[src/rtl/cordic_result_collector.sv]
// In-order result collector for the CORDIC engine return path: reserves a slot per
// issued request, pairs returns with the oldest pending mode, and grants issue credits.
// Optional watchdog built when CORDIC_COLLECT_TIMEOUT_EN is defined (drives err_timeout).
module cordic_result_collector #(
    parameter int DEPTH   = 8,
    parameter int DATA_W  = 32,
    parameter int MODE_W  = 4,
    parameter int TIMEOUT = 64
) (
    input  logic                      clk,
    input  logic                      rst_n,
    input  logic                      req_valid,
    input  logic [MODE_W-1:0]         req_mode,
    output logic                      req_ready,
    input  logic                      eng_valid,
    input  logic [DATA_W-1:0]         eng_result,
    output logic                      out_valid,
    input  logic                      out_ready,
    output logic [MODE_W-1:0]         out_mode,
    output logic [DATA_W-1:0]         out_result,
    output logic [$clog2(DEPTH):0]    level,
    output logic                      err_orphan,
    output logic                      err_overrun,
    output logic                      err_timeout
);

    localparam int AW = $clog2(DEPTH);
    localparam int PW = AW + 1;

    logic [MODE_W-1:0] slot_mode   [DEPTH];
    logic [DATA_W-1:0] slot_result [DEPTH];
    logic [DEPTH-1:0]  slot_done;

    logic [PW-1:0] wr_ptr;
    logic [PW-1:0] fill_ptr;
    logic [PW-1:0] rd_ptr;
    logic [AW-1:0] wr_idx;
    logic [AW-1:0] fill_idx;
    logic [AW-1:0] rd_idx;

    logic accept;
    logic ret_hit;
    logic pop;

    assign wr_idx   = wr_ptr[AW-1:0];
    assign fill_idx = fill_ptr[AW-1:0];
    assign rd_idx   = rd_ptr[AW-1:0];

    // Credits come only from registered pointers, so a same-cycle pop never frees a slot early.
    assign level     = wr_ptr - rd_ptr;
    assign req_ready = (level < PW'(DEPTH));
    assign accept    = req_valid && req_ready;
    assign ret_hit   = eng_valid && (fill_ptr != wr_ptr);
    assign out_valid = (rd_ptr != fill_ptr) && slot_done[rd_idx];
    assign pop       = out_valid && out_ready;

    // Slot contents are not reset; gating keeps stale data off the outputs after reset.
    assign out_mode   = out_valid ? slot_mode[rd_idx]   : '0;
    assign out_result = out_valid ? slot_result[rd_idx] : '0;

    always_ff @(posedge clk) begin
        if (accept) begin
            slot_mode[wr_idx] <= req_mode;
            slot_done[wr_idx] <= 1'b0;
        end
        if (ret_hit) begin
            slot_result[fill_idx] <= eng_result;
            slot_done[fill_idx]   <= 1'b1;
        end
    end

    always_ff @(posedge clk or negedge rst_n) begin
        if (!rst_n) begin
            wr_ptr      <= '0;
            fill_ptr    <= '0;
            rd_ptr      <= '0;
            err_orphan  <= 1'b0;
            err_overrun <= 1'b0;
        end else begin
            if (accept) begin
                wr_ptr <= wr_ptr + 1'b1;
            end
            if (ret_hit) begin
                fill_ptr <= fill_ptr + 1'b1;
            end
            if (pop) begin
                rd_ptr <= rd_ptr + 1'b1;
            end
            if (eng_valid && !ret_hit) begin
                err_orphan <= 1'b1;
            end
            if (req_valid && !req_ready) begin
                err_overrun <= 1'b1;
            end
        end
    end

`ifdef CORDIC_COLLECT_TIMEOUT_EN
    localparam int WD_W = $clog2(TIMEOUT + 1);

    logic [WD_W-1:0] wd_cnt;
    logic            wd_run;
    logic            err_timeout_q;

    // Runs only while the oldest reserved slot is still waiting on the engine.
    assign wd_run      = (fill_ptr != wr_ptr) && !eng_valid;
    assign err_timeout = err_timeout_q;

    always_ff @(posedge clk or negedge rst_n) begin
        if (!rst_n) begin
            wd_cnt        <= '0;
            err_timeout_q <= 1'b0;
        end else begin
            if (!wd_run) begin
                wd_cnt <= '0;
            end else if (wd_cnt != WD_W'(TIMEOUT)) begin
                wd_cnt <= wd_cnt + 1'b1;
            end
            if (wd_run && (wd_cnt == WD_W'(TIMEOUT - 1))) begin
                err_timeout_q <= 1'b1;
            end
        end
    end
`else
    // No watchdog in this build; TIMEOUT is a legal positive value, so this is constant low.
    assign err_timeout = (TIMEOUT < 0);
`endif

endmodule

[config.mk]
export PLATFORM = asap7
export DESIGN_NAME = cordic_result_collector
export DESIGN_NICKNAME = d
export VERILOG_FILES = /design/src/rtl/cordic_result_collector.sv
export SDC_FILE = /design/constraint.sdc
export NUM_CORES = 1
export LEC_CHECK = 0
export ABC_AREA = 1
export BUFFER_PORTS_ARGS = -buffer_cell BUFx3_ASAP7_75t_R
export CORE_ASPECT_RATIO = 0.8
export CORE_MARGIN = 1
export CORE_UTILIZATION = 48
export CORNER = WC
export DETAILED_ROUTE_END_ITERATION = 8
export HOLD_SLACK_MARGIN = 2.0
export PLACE_DENSITY = 0.69
export SYNTH_ARGS = -nofsm -noshare
export SYNTH_HDL_FRONTEND = slang
export SYNTH_SLANG_ARGS = --single-unit
[constraint.sdc]
# times in ps, capacitances in fF
create_clock -name clk -period 420 [get_ports clk]
set_input_delay 63 -clock clk [delete_from_list [all_inputs] [get_ports clk]]
set_output_delay 63 -clock clk [all_outputs]
set_load 1 [all_outputs]
**Yosys cells after proc, flatten, opt, wreduce, memory -nomap -nowiden**

Memory sizes are Yosys's and may differ from the RTL's.
Index checks and enable logic that the tools add are counted.

- Bits in registers: 22
- RAM bits: 288
- Input bits: 41
- Output and inout bits: 45
- Word-level logic and storage cells: 47
- Memories kept: 2

- Add/sub/neg operators: 4
- $lt $le $gt $ge: 6
- Equal/unequal tests: 2
- Muxes and demuxes: 14
- Bitwise gates (word level): 3
- Reductions and logical operators: 10

Memories:

| memory | words | bits a word | rd ports | clocked after memory_dff | wr ports | RTL line | RTL |
|---|---|---|---|---|---|---|---|
| slot_result | 8 | 32 | 1 | 0 | 1 | 31 | `logic [DATA_W-1:0] slot_result [DEPTH];` |
| slot_mode | 8 | 4 | 1 | 0 | 1 | 30 | `logic [MODE_W-1:0] slot_mode [DEPTH];` |

Operators by type and width:

| operator | number |
|---|---|
| 32-bit 2-to-1 mux | 1 |
| 8-bit 2-to-1 mux | 2 |
| 4-bit by 1-bit adder with 4-bit output, second input constant | 3 |
| 3-bit by 4-bit < comparator with 1-bit output, second input constant | 3 |
| 8-bit AND | 1 |
| 1-bit logical AND | 8 |
| 4-bit inequality test | 2 |
| 8-bit inverter | 1 |
| 8-bit bitwise OR | 1 |
| 1-bit 2-to-1 mux | 7 |
| 1-bit demux with 3-bit select | 2 |
| 3-bit by 1-bit greater-or-equal comparator with 1-bit output, second input constant | 2 |
| 4-bit < comparator, second input constant | 1 |
| 4-bit 2-to-1 mux | 1 |
| 4-bit subtractor | 1 |
| 1-bit binary-select mux with 3-bit select | 1 |
| 1-bit zero test | 2 |

**Depth between registers and ports, before layout**

Gate-level depths: netlist of run 1.

- Word-level depth: 9
- Depth in mapped cells: 11
- Mapped depth without buffers: 9

**Worst setup path before layout of run 1**

OpenSTA, ideal clock, no wires.

- Path type: register to output
- From: register rd_ptr[1]
- To: output port out_result[21]
- Arrival time: 410.7 ps
- Data required time: 357.0 ps
- Path slack: -53.7 ps
- Cell stages (with the launch flop): 11
- Buffers on the path: 3
- Cells stage by stage: DFFASRHQNx1 > BUFx4f > INVx2 > NAND2x1 > OAI22x1 > OAI21x1 > INVx1 > OAI21x1 > BUFx3 > BUFx6f > AOI21x1

- Word-level cells in the longest chain between the ends: 4
- Elaborated cells on any way between the ends: 6
- Those cells by class: 1 x eq/ne; 3 x mux; 1 x reduce/logical; 1 x memory

RTL lines:

| what | RTL line | RTL |
|---|---|---|
| start: declaration | 36 | `logic [PW-1:0] rd_ptr;` |
| start signal: assignment | 87 | `rd_ptr <= rd_ptr + 1'b1;` |
| 1-bit binary-select mux with 3-bit select | 54 | `assign out_valid = (rd_ptr != fill_ptr) && slot_done[rd_idx];` |
| 1-bit 2-to-1 mux (not written as such) | 54 |  |
| 1-bit logical AND | 54 |  |
| 32-bit 2-to-1 mux (*) | 59 | `assign out_result = out_valid ? slot_result[rd_idx] : '0;` |
| end: declaration | 20 | `output logic [DATA_W-1:0] out_result,` |

Every way passes the cells marked *; elsewhere a longest branch is shown, timed or not. The select of a mux whose other input is x is not followed.

**Final worst setup path of run 1**

- From: register rd_ptr[0]
- To: output port out_result[30]

The elaborated chain is that of the path after synthesis.

==> summary.md, run 1 <==
| Metric | Value |
|---|---|
| Outcome | `finished with violations` |
| Violated checks | `setup timing` |
| Core Region | `501.7 µm²` |
| Via count | `17.81k` |
| Initial Util | `48.37%` |
| Die Span X | `27.14 µm` |
| Root Buffer | `BUFx8` |
| Clk sinks | `310` |
| Max IR drop VDD | `7.754 mV` |
| Synthesis Warnings | `1` |
| Clk pin slew, worst setup/hold paths | `26 ps` |
| Antenna cell count | `0` |
| Final setup viols | `349` |
| Max Slew Vio Count | `0` |
| Ys async rst share | `4.516%` |
| CP cell instances | `BUFx6f, BUFx6f, XNOR2x2, NAND3x1, OAI21x1, BUFx6f, BUFx12f, AOI21x1, BUFx3` |
| Largest net degree at the start of global routing | `38` |
| Yosys top cell by area | `DFFHQNx1` |
| Post-synthesis sequential area ratio | `37.76%` |
| Mapped Area | `242.7 µm²` |
| RSZ-0062 raised after global routing | `yes` |
| Leakage | `3.528 µW` |
| CP peak stage delay | `109 ps` |
| Fin. Hold Viols | `0` |
| Mean Syn Cell Area | `0.1288 µm²` |
| Worst-Margin Slew | `167.6 ps` |
| R2R Path Start | `rd_ptr[0]` |
| Layout cell share with drive strength beyond 1 | `22.59%` |
| Fmax | `1589 MHz` |
| Total grt overflow | `0` |
| Hold_ws | `4.086 ps` |
| Cell with the most instances after synthesis | `OAI21x1` |
| Max-cap violations | `0` |
| Worst Setup Slack, final | `-209.2 ps` |
| Final wirelength | `5.808 mm` |
| Post-layout minimum cycle time | `629.2 ps` |
| CTS Buf Count | `18` |
| Worst Hold Path EP | `rd_ptr[1]` |
| Vias per cell | `7.662` |
| Input/output buffers | `84` |
| Crit path arrival time | `566 ps` |
| Top cell type's share of synthesized area | `35.57%` |
| Post-synth top cells | `OAI21x1, INVx1, DFFHQNx1` |
| Num rows | `74` |
| DRT iter0 DRCs | `279` |
| Clk_skew | `13.71 ps` |
| Setup TNS | `-29,371 ps` |
| Reg2reg end | `wr_ptr[2]` |
| Worst Setup End Kind | `primary output` |
| WS Path Type | `flop to primary output` |
| HP Class | `input pin to flop` |
| Worst r2r path cells | `14` |
| Tcrit/Tclk final | `149.8%` |
| DR WL/cell | `2.499 µm` |
| Cells after Synth | `1,884` |
| Drc violations | `0` |
| Area growth from synthesis to layout | `19.60%` |
| Worst path most repeated cell | `BUFx6f` |
| Chip height | `22.11 µm` |
| Final ANT Viol Nets | `0` |
| Final nets | `2,168` |
| Worst setup SP type | `flop` |
| CTS tree | `built` |
| Slew headroom | `47.61%` |
| Gp weighted congestion | `0.5614` |
| Critical path's slowest cell | `DFFASRHQNx1` |
| Number of global-route vias before repair | `15.46k` |
| Later-pin clock latency in the skew report | `128 ps` |
| Global-route wire length before repair | `8.355 mm` |
| Power Dens Cells | `16,670 nW/µm²` |
| Worst hold stages | `4` |
| Clk buf depth | `3` |
| Die Footprint | `600.0 µm²` |
| FF-to-FF setup slack | `-125 ps` |
| Crit path required time | `357 ps` |
| DP Wirelength | `3.705 mm` |
| Crit path max fanout | `7` |
| Largest cells by area after synthesis | `DFFHQNx1, OAI21x1, AO21x1` |
| Synth Flop Type | `DFFHQNx1` |
| Yosys cell types | `33` |
| Ports | `86` |
| #FFs+latches synth | `310` |
| # H-tree levels | `1` |
| Iteration count of the initial detailed-routing pass | `4` |
| GRT Total Usage | `10.82%` |
| Min-Delay Startpoint | `out_ready` |
state kept, by name, indices dropped and copies added, names as in the netlist:
register,flops
wr_ptr,4
fill_ptr,4
slot_done,8
err_overrun,1
slot_mode,32
slot_result,256
err_orphan,1
rd_ptr,4
through the flow:
stage	power, µW	instances	utilization (%)	setup slack, ps	cell area, µm²
floorplan	3520	1897	-	-27.78	247.8
finish	4838	2324	57.85	-209.2	290.2
global route	5009	2324	57.85	-228.1	290.2
CTS	4562	2239	54.37	-197.7	272.8
global placement	3939	2181	52.08	-63.79	261.3
detailed placement	3970	2181	52.08	-72.72	261.3
repair_timing:
item                                    in CTS  in global routing
endpoints found under the setup margin     348                349
hold buffers                                12                  0
gates resized for setup                     45                204
setup buffers                                9                 51
pin swaps                                    7                 41
cloned                                       5                 35
endpoints found under the hold margin       45                  0
layer usage:
| layer | wire (µm) | global-route usage (%) |
|---|---|---|
| M2 | 2306 | 28.03 |
| M3 | 2737 | 21.40 |
| M4 | 654 | 1.757 |
| M5 | 109 | 1.375 |
| M6 | 0 | 0 |
| M7 | 0 | 0 |
cells by family after synthesis:
group,count (synthesis),synth area share (%)
XOR/XNOR,20,1.334
adder cells (fa/ha/maj),1,0.08412
other,2,0.03605
AO/OA/AOI/OAI,904,41.76
AND/OR/NAND/NOR,134,6.441
buffers and inverters,513,12.59
flip-flops,310,37.76
worst max-delay path by stage:
stage / from / to / slack [ps] / depth (start not counted)
CTS: rd_ptr[0] / out_result[30] / -198 / 7
floorplan: rd_ptr[1] / out_result[21] / -28 / 8
global route: rd_ptr[0] / out_result[30] / -228 / 9
detailed placement: rd_ptr[0] / slot_mode[3][0] / -73 / 11
finish: rd_ptr[0] / out_result[30] / -209 / 9
global placement: rd_ptr[0] / out_result[28] / -64 / 11
cell type report:
class                   count  area (µm²)
inverters                 359       16.17
flip-flops and latches    310       91.62
clock buffers              28       6.721
clock inverters             4      0.6707
multi-input cells        1060       123.0
repair buffers            362       45.94
fillers                  2375       211.5
tie cells                  15      0.6561
well taps                 186       5.424
layout by cell type, fill, tap and decap left out, types with 2 or more instances in the layout:
cell,count
BUFx10,4
AOI21x1,41
XOR2x2,13
DFFASRHQNx1,14
INVx4,6
NAND3x2,13
INVx6,2
OAI21x1,568
BUFx3,123
AO21x1,218
BUFx8,4
AND2x4,2
DFFHQNx1,296
INVx3,3
XNOR2x1,2
NAND2x1,35
BUFx2,89
NOR2x2,7
TIEHIx1,14
XNOR2x2,5
BUFx12f,57
BUFx4f,4
NOR2x1,18
BUFx5,6
AND3x1,6
NAND3x1,23
AOI22x1,73
NAND2x2,27
INVx1,344
OA21x2,2
BUFx6f,86
INVx2,7
AND2x2,4
BUFx16f,16
where the power goes:
group          total, µW  internal, µW  switching [µW]
Combinational       2920          1280            1630
Clock                510           263             247
Sequential          1410          1280             132
critical path: cells and delay by family, from the launching register on:
| kind | cells | cell delay (ps) |
|---|---|---|
| xor gates and xnor gates | 1 | 41 |
| AOI/OAI and AO/OA | 2 | 60 |
| DFF | 1 | 109 |
| and+or+nand+nor | 1 | 36 |
| buffers and inverters | 5 | 186 |
No activity file was read; power rests on OpenSTA's default activity.
==> run 2, diff against run 1 <==
--- a/config.mk
+++ b/config.mk
@@ -7,7 +7,7 @@
 export LEC_CHECK = 0
 export ABC_AREA = 1
 export BUFFER_PORTS_ARGS = -buffer_cell BUFx3_ASAP7_75t_R
-export CORE_ASPECT_RATIO = 0.8
+export CAP_MARGIN = 10
 export CORE_MARGIN = 1
 export CORE_UTILIZATION = 48
 export CORNER = WC
==> run 2 against run 1 <==
Maximum frequency rose by 0.52%. Final area increased by 0.99%. The run still ends with setup timing unresolved. Largest cell class unchanged. Sequential share of layout area fell by 0.31 points.
==> summary.md, run 2 (synthesis gave the netlist of run 1 again) <==
| Metric | Value |
|---|---|
| Post-layout minimum cycle time | `625.9 ps (-3.276 ps)` |
| Worst setup SP type | `flop` |
| Num rows | `82 (+11%)` |
| HP Class | `input pin to flop` |
| # H-tree levels | `1 (unchanged)` |
| Iteration count of the initial detailed-routing pass | `4 (unchanged)` |
| Number of global-route vias before repair | `15.75k (+1.9%)` |
| Number of flip-flops in the largest register | `256 (unchanged)` |
| Biggest regs | `slot_result x256, slot_mode x32, slot_done x8` |
| CTS tree | `built` |
| Worst Setup End Kind | `primary output` |
| Total grt overflow | `0 (unchanged)` |
| Largest net degree at the start of global routing | `48 (+26%)` |
| Placed insts | `2,174 (-0.32%)` |
| Final Non-Filler Cells | `2,318 (-0.26%)` |
| Later-pin clock latency in the skew report | `127 ps (about the same)` |
| Clk_skew | `10.08 ps (-3.625 ps)` |
| Outcome | `finished with violations` |
| Fin. Hold Viols | `0 (unchanged)` |
| Crit path arrival time | `563 ps (-3 ps)` |
| Max-cap violations | `0 (unchanged)` |
| Vias per cell | `7.615 (-0.61%)` |
| Fmax | `1598 MHz (+0.52%)` |
| Clk sinks | `310 (unchanged)` |
| Slew headroom | `47.74% (+0.12 points)` |
| Global-route wire length before repair | `8.645 mm (+3.5%)` |
| Core Region | `496.2 µm² (-1.1%)` |
| Power Dens Cells | `16,890 nW/µm² (+1.3%)` |
| Filler cell count | `2,406 (+1.3%)` |
| Crit path max fanout | `12 (+5)` |
| DR WL/cell | `2.533 µm (+1.4%)` |
| Max Slew Vio Count | `0 (unchanged)` |
| Final ANT Viol Nets | `0 (unchanged)` |
| Reg with most FFs | `slot_result` |
| DP Wirelength | `3.690 mm (-0.41%)` |
| Crit path required time | `357 ps (about the same)` |
| Final nets | `2,184 (+0.74%)` |
| RSZ-0062 raised after global routing | `yes` |
| WS Path Type | `flop to primary output` |
| Fin util | `59.07% (+1.2 points)` |
| DRT iter0 DRCs | `232 (-17%)` |
| GRT Total Usage | `11.37% (+0.54 points)` |
| Most frequent cells in the layout | `OAI21x1, INVx1, DFFHQNx1, AO21x1, BUFx3` |
| Final wirelength | `5.872 mm (+1.1%)` |
| Via count | `17.65k (-0.87%)` |
| Clk buf depth | `3 (unchanged)` |
| Die Footprint | `599.5 µm² (about the same)` |
| Ports | `86 (unchanged)` |
| PnR Total Power | `4950 µW (+2.3%)` |
| Worst-Margin Slew | `167.2 ps (-0.3856 ps)` |
| Initial Util | `48.91% (+0.54 points)` |
| Pre-CTS setup slack | `-85.78 ps (-13.06 ps)` |
| Max IR drop VDD | `6.469 mV (-17%)` |
| Tcrit/Tclk final | `149.0% (-0.78 points)` |
| Chip height | `24.48 µm (+11%)` |
| Antenna cell count | `0 (unchanged)` |
| Violated checks | `setup timing` |
| CTS Buf Count | `19 (+1)` |
| Final setup viols | `349 (unchanged)` |
| Gp weighted congestion | `0.5712 (+1.7%)` |
| Die Span X | `24.48 µm (-9.8%)` |
| Drc violations | `0 (unchanged)` |
| Layout cell share with drive strength beyond 1 | `23.91% (+1.3 points)` |
| Leakage | `3.546 µW (+0.53%)` |
| Area growth from synthesis to layout | `20.78%` |
| Worst Setup Slack, final | `-205.9 ps (+3.276 ps)` |
| Input/output buffers | `84 (unchanged)` |
| Root Buffer | `BUFx8` |
| Clk pin slew, worst setup/hold paths | `24 ps (-3 ps)` |
| Commonest non-fill, non-tap cell in the layout | `OAI21x1` |
run 2: changes by cell type in the layout (fill, tap and decap cells not counted), sizes merged:
cell	previous run	this run
BUF	390	407
INV	362	361
run 2: timing repair:
item / CTS / global route
setup endpoints to repair: 348 / 350
gates cloned: 21 / 18
endpoints found under the hold margin: 42 / 0
gates resized for setup: 141 / 135
pin swaps: 8 / 47
hold buffers: 12 / 0
setup buffers: 38 / 29
run 2: report_power, final:
part           internal [µW]  total, µW  switching, µW
clock                    329        580            251
combinational           1300       2960           1650
sequential              1280       1410            131
run 2: worst paths after layout:
path,startpoint,to,slack [ps],cells after the start
min in group asynchronous,rst_n,err_orphan,9,4
worst min-delay path,out_ready,rd_ptr[1],8,4
worst max-delay path,rd_ptr[0],out_result[4],-206,12
max in group asynchronous,rst_n,rd_ptr[0],372,4
worst min register to register,slot_done[6],slot_done[6],83,1
worst max register to register,rd_ptr[0],wr_ptr[0],-182,17
run 2: stage by stage:
stage               cell area (µm²)  TNS (ps)  hold slack (ps)
finish                        293.1    -38218            7.870
global placement              262.0    -10577            70.17
detailed placement            262.0    -11840            71.07
global route                  293.1    -42156            3.281
CTS                           282.5    -31805            2.080
floorplan                     247.8     -4287            34.75
run 2: critical path: stages, from the launching register on:
cell and delay (ps):
DFFASRHQNx1 107, BUFx3 43, INVx4 16, NOR2x1 19
OAI21x1 25, INVx1 20, OAI21x1 23, INVx1 19
OAI21x1 23, BUFx6f 39, BUFx12f 35, AOI21x1 22
BUFx3 30
run 2: routing by layer:
layer	up-vias	track usage, %	routed length (µm)
M7	-	0	0
M6	0	0	0
M5	0	1.336	120
M4	86	2.051	604
M3	1059	24.25	3006
M2	9866	27.29	2141
M1	6641	-	-
run 2: cell type report:
cell class                      instances  area [µm²]  share of cell area [%]
Clock inverter                          3      0.5395                  0.1841
Clock buffer                           30       8.252                   2.816
Timing Repair Buffer                  377       46.34                   15.81
Tap cell                              164       4.782                   1.632
Tie cell                               15      0.6561                  0.2239
Sequential cell                       310       91.62                   31.26
Multi-Input combinational cell       1060       124.8                   42.57
Inverter                              359       16.14                   5.507
==> run 3, diff against run 2 <==
--- a/config.mk
+++ b/config.mk
@@ -8,6 +8,7 @@
 export ABC_AREA = 1
 export BUFFER_PORTS_ARGS = -buffer_cell BUFx3_ASAP7_75t_R
 export CAP_MARGIN = 10
+export CORE_ASPECT_RATIO = 0.75
 export CORE_MARGIN = 1
 export CORE_UTILIZATION = 48
 export CORNER = WC
==> run 3 against run 2 <==
Clock skew is 1.8 ps higher. Wire length decreased by 1.6%. Worst setup slack gained 16 ps. Highest routed layer unchanged. Die area grew 0.16%. Power fell by 3.2%. The run still ends with setup timing unresolved. Via count down 0.52%. Sequential power is essentially flat.
==> summary.md, run 3 (synthesis gave the netlist of run 1 again) <==
| Metric | Value |
|---|---|
| Worst setup SP type | `flop` |
| Max-cap violations | `0 (unchanged)` |
| Clk sinks | `310 (unchanged)` |
| Worst hold stages | `3 (-1)` |
| Filler cell count | `2,425 (+0.79%)` |
| Die Footprint | `600.4 µm² (+0.16%)` |
| Placed insts | `2,165 (-0.41%)` |
| Total grt overflow | `0 (unchanged)` |
| Post-layout minimum cycle time | `610.4 ps (-15.52 ps)` |
| Top Usage Layer GRT | `M2` |
| R2R Path Start | `rd_ptr[0]` |
| CTS Buf Count | `18 (-1)` |
| Setup TNS | `-36,354 ps (+1864 ps)` |
| Root Buffer | `BUFx8` |
| Worst Setup Slack, final | `-190.4 ps (+15.52 ps)` |
| Chip height | `21.47 µm (-12%)` |
| Worst-Margin Slew | `173.2 ps (+5.982 ps)` |
| Later-pin clock latency in the skew report | `127 ps (about the same)` |
| Reg2reg end | `slot_mode[3][0]` |
| Min-Delay Startpoint | `req_mode[2]` |
| Die Span X | `27.96 µm (+14%)` |
| Hold_ws | `5.762 ps (-2.107 ps)` |
| Final nets | `2,140 (-2.0%)` |
| FF-to-FF setup slack | `-121 ps (+61 ps)` |
| WS Path Type | `flop to primary output` |
| Fmax | `1638 MHz (+2.5%)` |
| # H-tree levels | `1 (unchanged)` |
| GRT Total Usage | `11.15% (-0.21 points)` |
| DRT iter0 DRCs | `299 (+29%)` |
| Slew headroom | `45.87% (-1.9 points)` |
| Largest net degree at the start of global routing | `37 (-23%)` |
| Sequential Area | `91.62 µm² (unchanged)` |
| Max IR drop VDD | `6.281 mV (-2.9%)` |
| Input/output buffers | `84 (unchanged)` |
| Num rows | `71 (-13%)` |
| Final setup viols | `350 (+0.29%)` |
| Final wirelength | `5.779 mm (-1.6%)` |
| CP cell instances | `BUFx6f, BUFx2, NOR2x1, OA21x2, OAI21x1, INVx1, OAI21x1, BUFx6f, BUFx12f, AOI21x1, BUFx3` |
| Most frequent cells in the layout | `OAI21x1, INVx1, DFFHQNx1, AO21x1, BUFx3` |
| HP Class | `input pin to flop` |
| Worst r2r path cells | `14 (-3)` |
| Reg with most FFs | `slot_result` |
| Max Slew Vio Count | `0 (unchanged)` |
| Gp weighted congestion | `0.5757 (+0.79%)` |
| M3 Usage GRT | `22.28% (-2.0 points)` |
| Clk pin slew, worst setup/hold paths | `26 ps (+2 ps)` |
| Area growth from synthesis to layout | `17.61%` |
| Antenna cell count | `0 (unchanged)` |
| Power Dens Cells | `16,790 nW/µm² (-0.60%)` |
| Number of flip-flops in the largest register | `256 (unchanged)` |
| Crit path arrival time | `547 ps (-16 ps)` |
| CTS tree | `built` |
| CP peak stage delay | `92 ps (-15 ps)` |
| Leakage | `3.399 µW (-4.2%)` |
| Clk_skew | `11.91 ps (+1.828 ps)` |
| Violated checks | `setup timing` |
| Commonest non-fill, non-tap cell in the layout | `OAI21x1` |
| Worst Hold Path EP | `slot_mode[5][2]` |
| Tcrit/Tclk final | `145.3% (-3.7 points)` |
| Biggest regs | `slot_result x256, slot_mode x32, slot_done x8` |
| Fin. Hold Viols | `0 (unchanged)` |
| Iteration count of the initial detailed-routing pass | `3 (-1)` |
| Layout cell share with drive strength beyond 1 | `21.47% (-2.4 points)` |
| Area of the multi-input gates | `122.9 µm² (-1.5%)` |
| DP Wirelength | `3.695 mm (+0.15%)` |
| Global-route wire length before repair | `8.617 mm (-0.32%)` |
| Drc violations | `0 (unchanged)` |
| Final Non-Filler Cells | `2,288 (-1.3%)` |
| GRT M4 Usage | `1.935% (-0.12 points)` |
| Crit path max fanout | `8 (-4)` |
| Crit path required time | `357 ps (about the same)` |
| Via count | `17.56k (-0.52%)` |
| Clk buf depth | `3 (unchanged)` |
| DR WL/cell | `2.526 µm (-0.29%)` |
| Vias per cell | `7.675 (+0.79%)` |
| Worst Setup End Kind | `primary output` |
| Number of global-route vias before repair | `15.55k (-1.3%)` |
| Final ANT Viol Nets | `0 (unchanged)` |
| CP Launch Point | `rd_ptr[0]` |
| Critical path's slowest cell | `DFFASRHQNx1` |
| Outcome | `finished with violations` |
| Ports | `86 (unchanged)` |
| Initial Util | `48.84% (-0.072 points)` |
| Core Region | `496.9 µm² (+0.15%)` |
| RSZ-0062 raised after global routing | `yes` |
| M2 Use GR | `28.59% (+1.3 points)` |
-- run 3: cell count changes in the layout (fill, tap and decap cells not counted), moves of 5 or more --
cell / previous run / this run
BUFx12f: 51 / 39
BUFx2: 88 / 78
BUFx3: 134 / 114
NAND3x1: 11 / 24
NAND3x2: 25 / 12
NOR2x1: 15 / 20
NOR2x2: 10 / 5
-- run 3: report_power, final --
part           internal (µW)  switching, µW
clock                    280            243
sequential              1280            131
combinational           1240           1610
total                   2800           1990
-- run 3: worst max path at each step --
| stage | cells past startpoint | end |
|---|---|---|
| after detailed placement | 11 | out_result[0] |
| final | 11 | out_result[4] |
| after global routing | 12 | out_result[4] |
| after global placement | 11 | out_result[16] |
| after floorplan | 8 | out_result[21] |
| after CTS | 9 | out_result[29] |
-- run 3: final cells by class --
type / count / area share (%)
clock inverter: 1 / 0.1226
tie: 15 / 0.2299
timing repair buffer: 333 / 14.43
clock buffer: 31 / 2.565
multi-input combinational: 1061 / 43.07
sequential: 310 / 32.10
tap: 178 / 1.819
inverter: 359 / 5.666
-- run 3: per-stage QoR --
step	worst slack [ps]	total power, µW	util, %	instance area [µm²]
2_1_floorplan	-27.78	3520	-	247.8
3_3_place_gp	-72.14	3922	52.39	260.3
3_5_place_dp	-77.18	3953	52.39	260.3
4_1_cts	-186.0	4633	55.59	276.2
5_1_grt	-207.8	4964	57.44	285.4
6_report	-190.4	4791	57.44	285.4
-- run 3: worst max-delay path: cells and delay by family (launching register included) --
family	cells	cell delay [ps]
DFF	1	92
AOI/OAI and AO/OA	4	95
buffers and inverters	6	201
and+or+nand+nor	1	18
-- run 3: metal layers --
| layer | share of wire (%) | vias up | wire length (µm) |
|---|---|---|---|
| M6 | 0 | 0 | 0 |
| M7 | 0 | - | 0 |
| M4 | 11 | 97 | 615 |
| M3 | 49 | 1027 | 2804 |
| M2 | 39 | 9870 | 2263 |
| M5 | 1.6 | 0 | 95 |
| M1 | - | 6567 | - |
-- run 3: what timing repair did --
item | 4_1_cts | 5_1_grt
gates cloned | 17 | 19
hold buffers | 11 | 0
endpoints found under the setup margin | 350 | 350
resized for setup | 99 | 115
pin swaps | 10 | 13
hold endpoints to repair | 34 | 0
setup buffers | 20 | 29
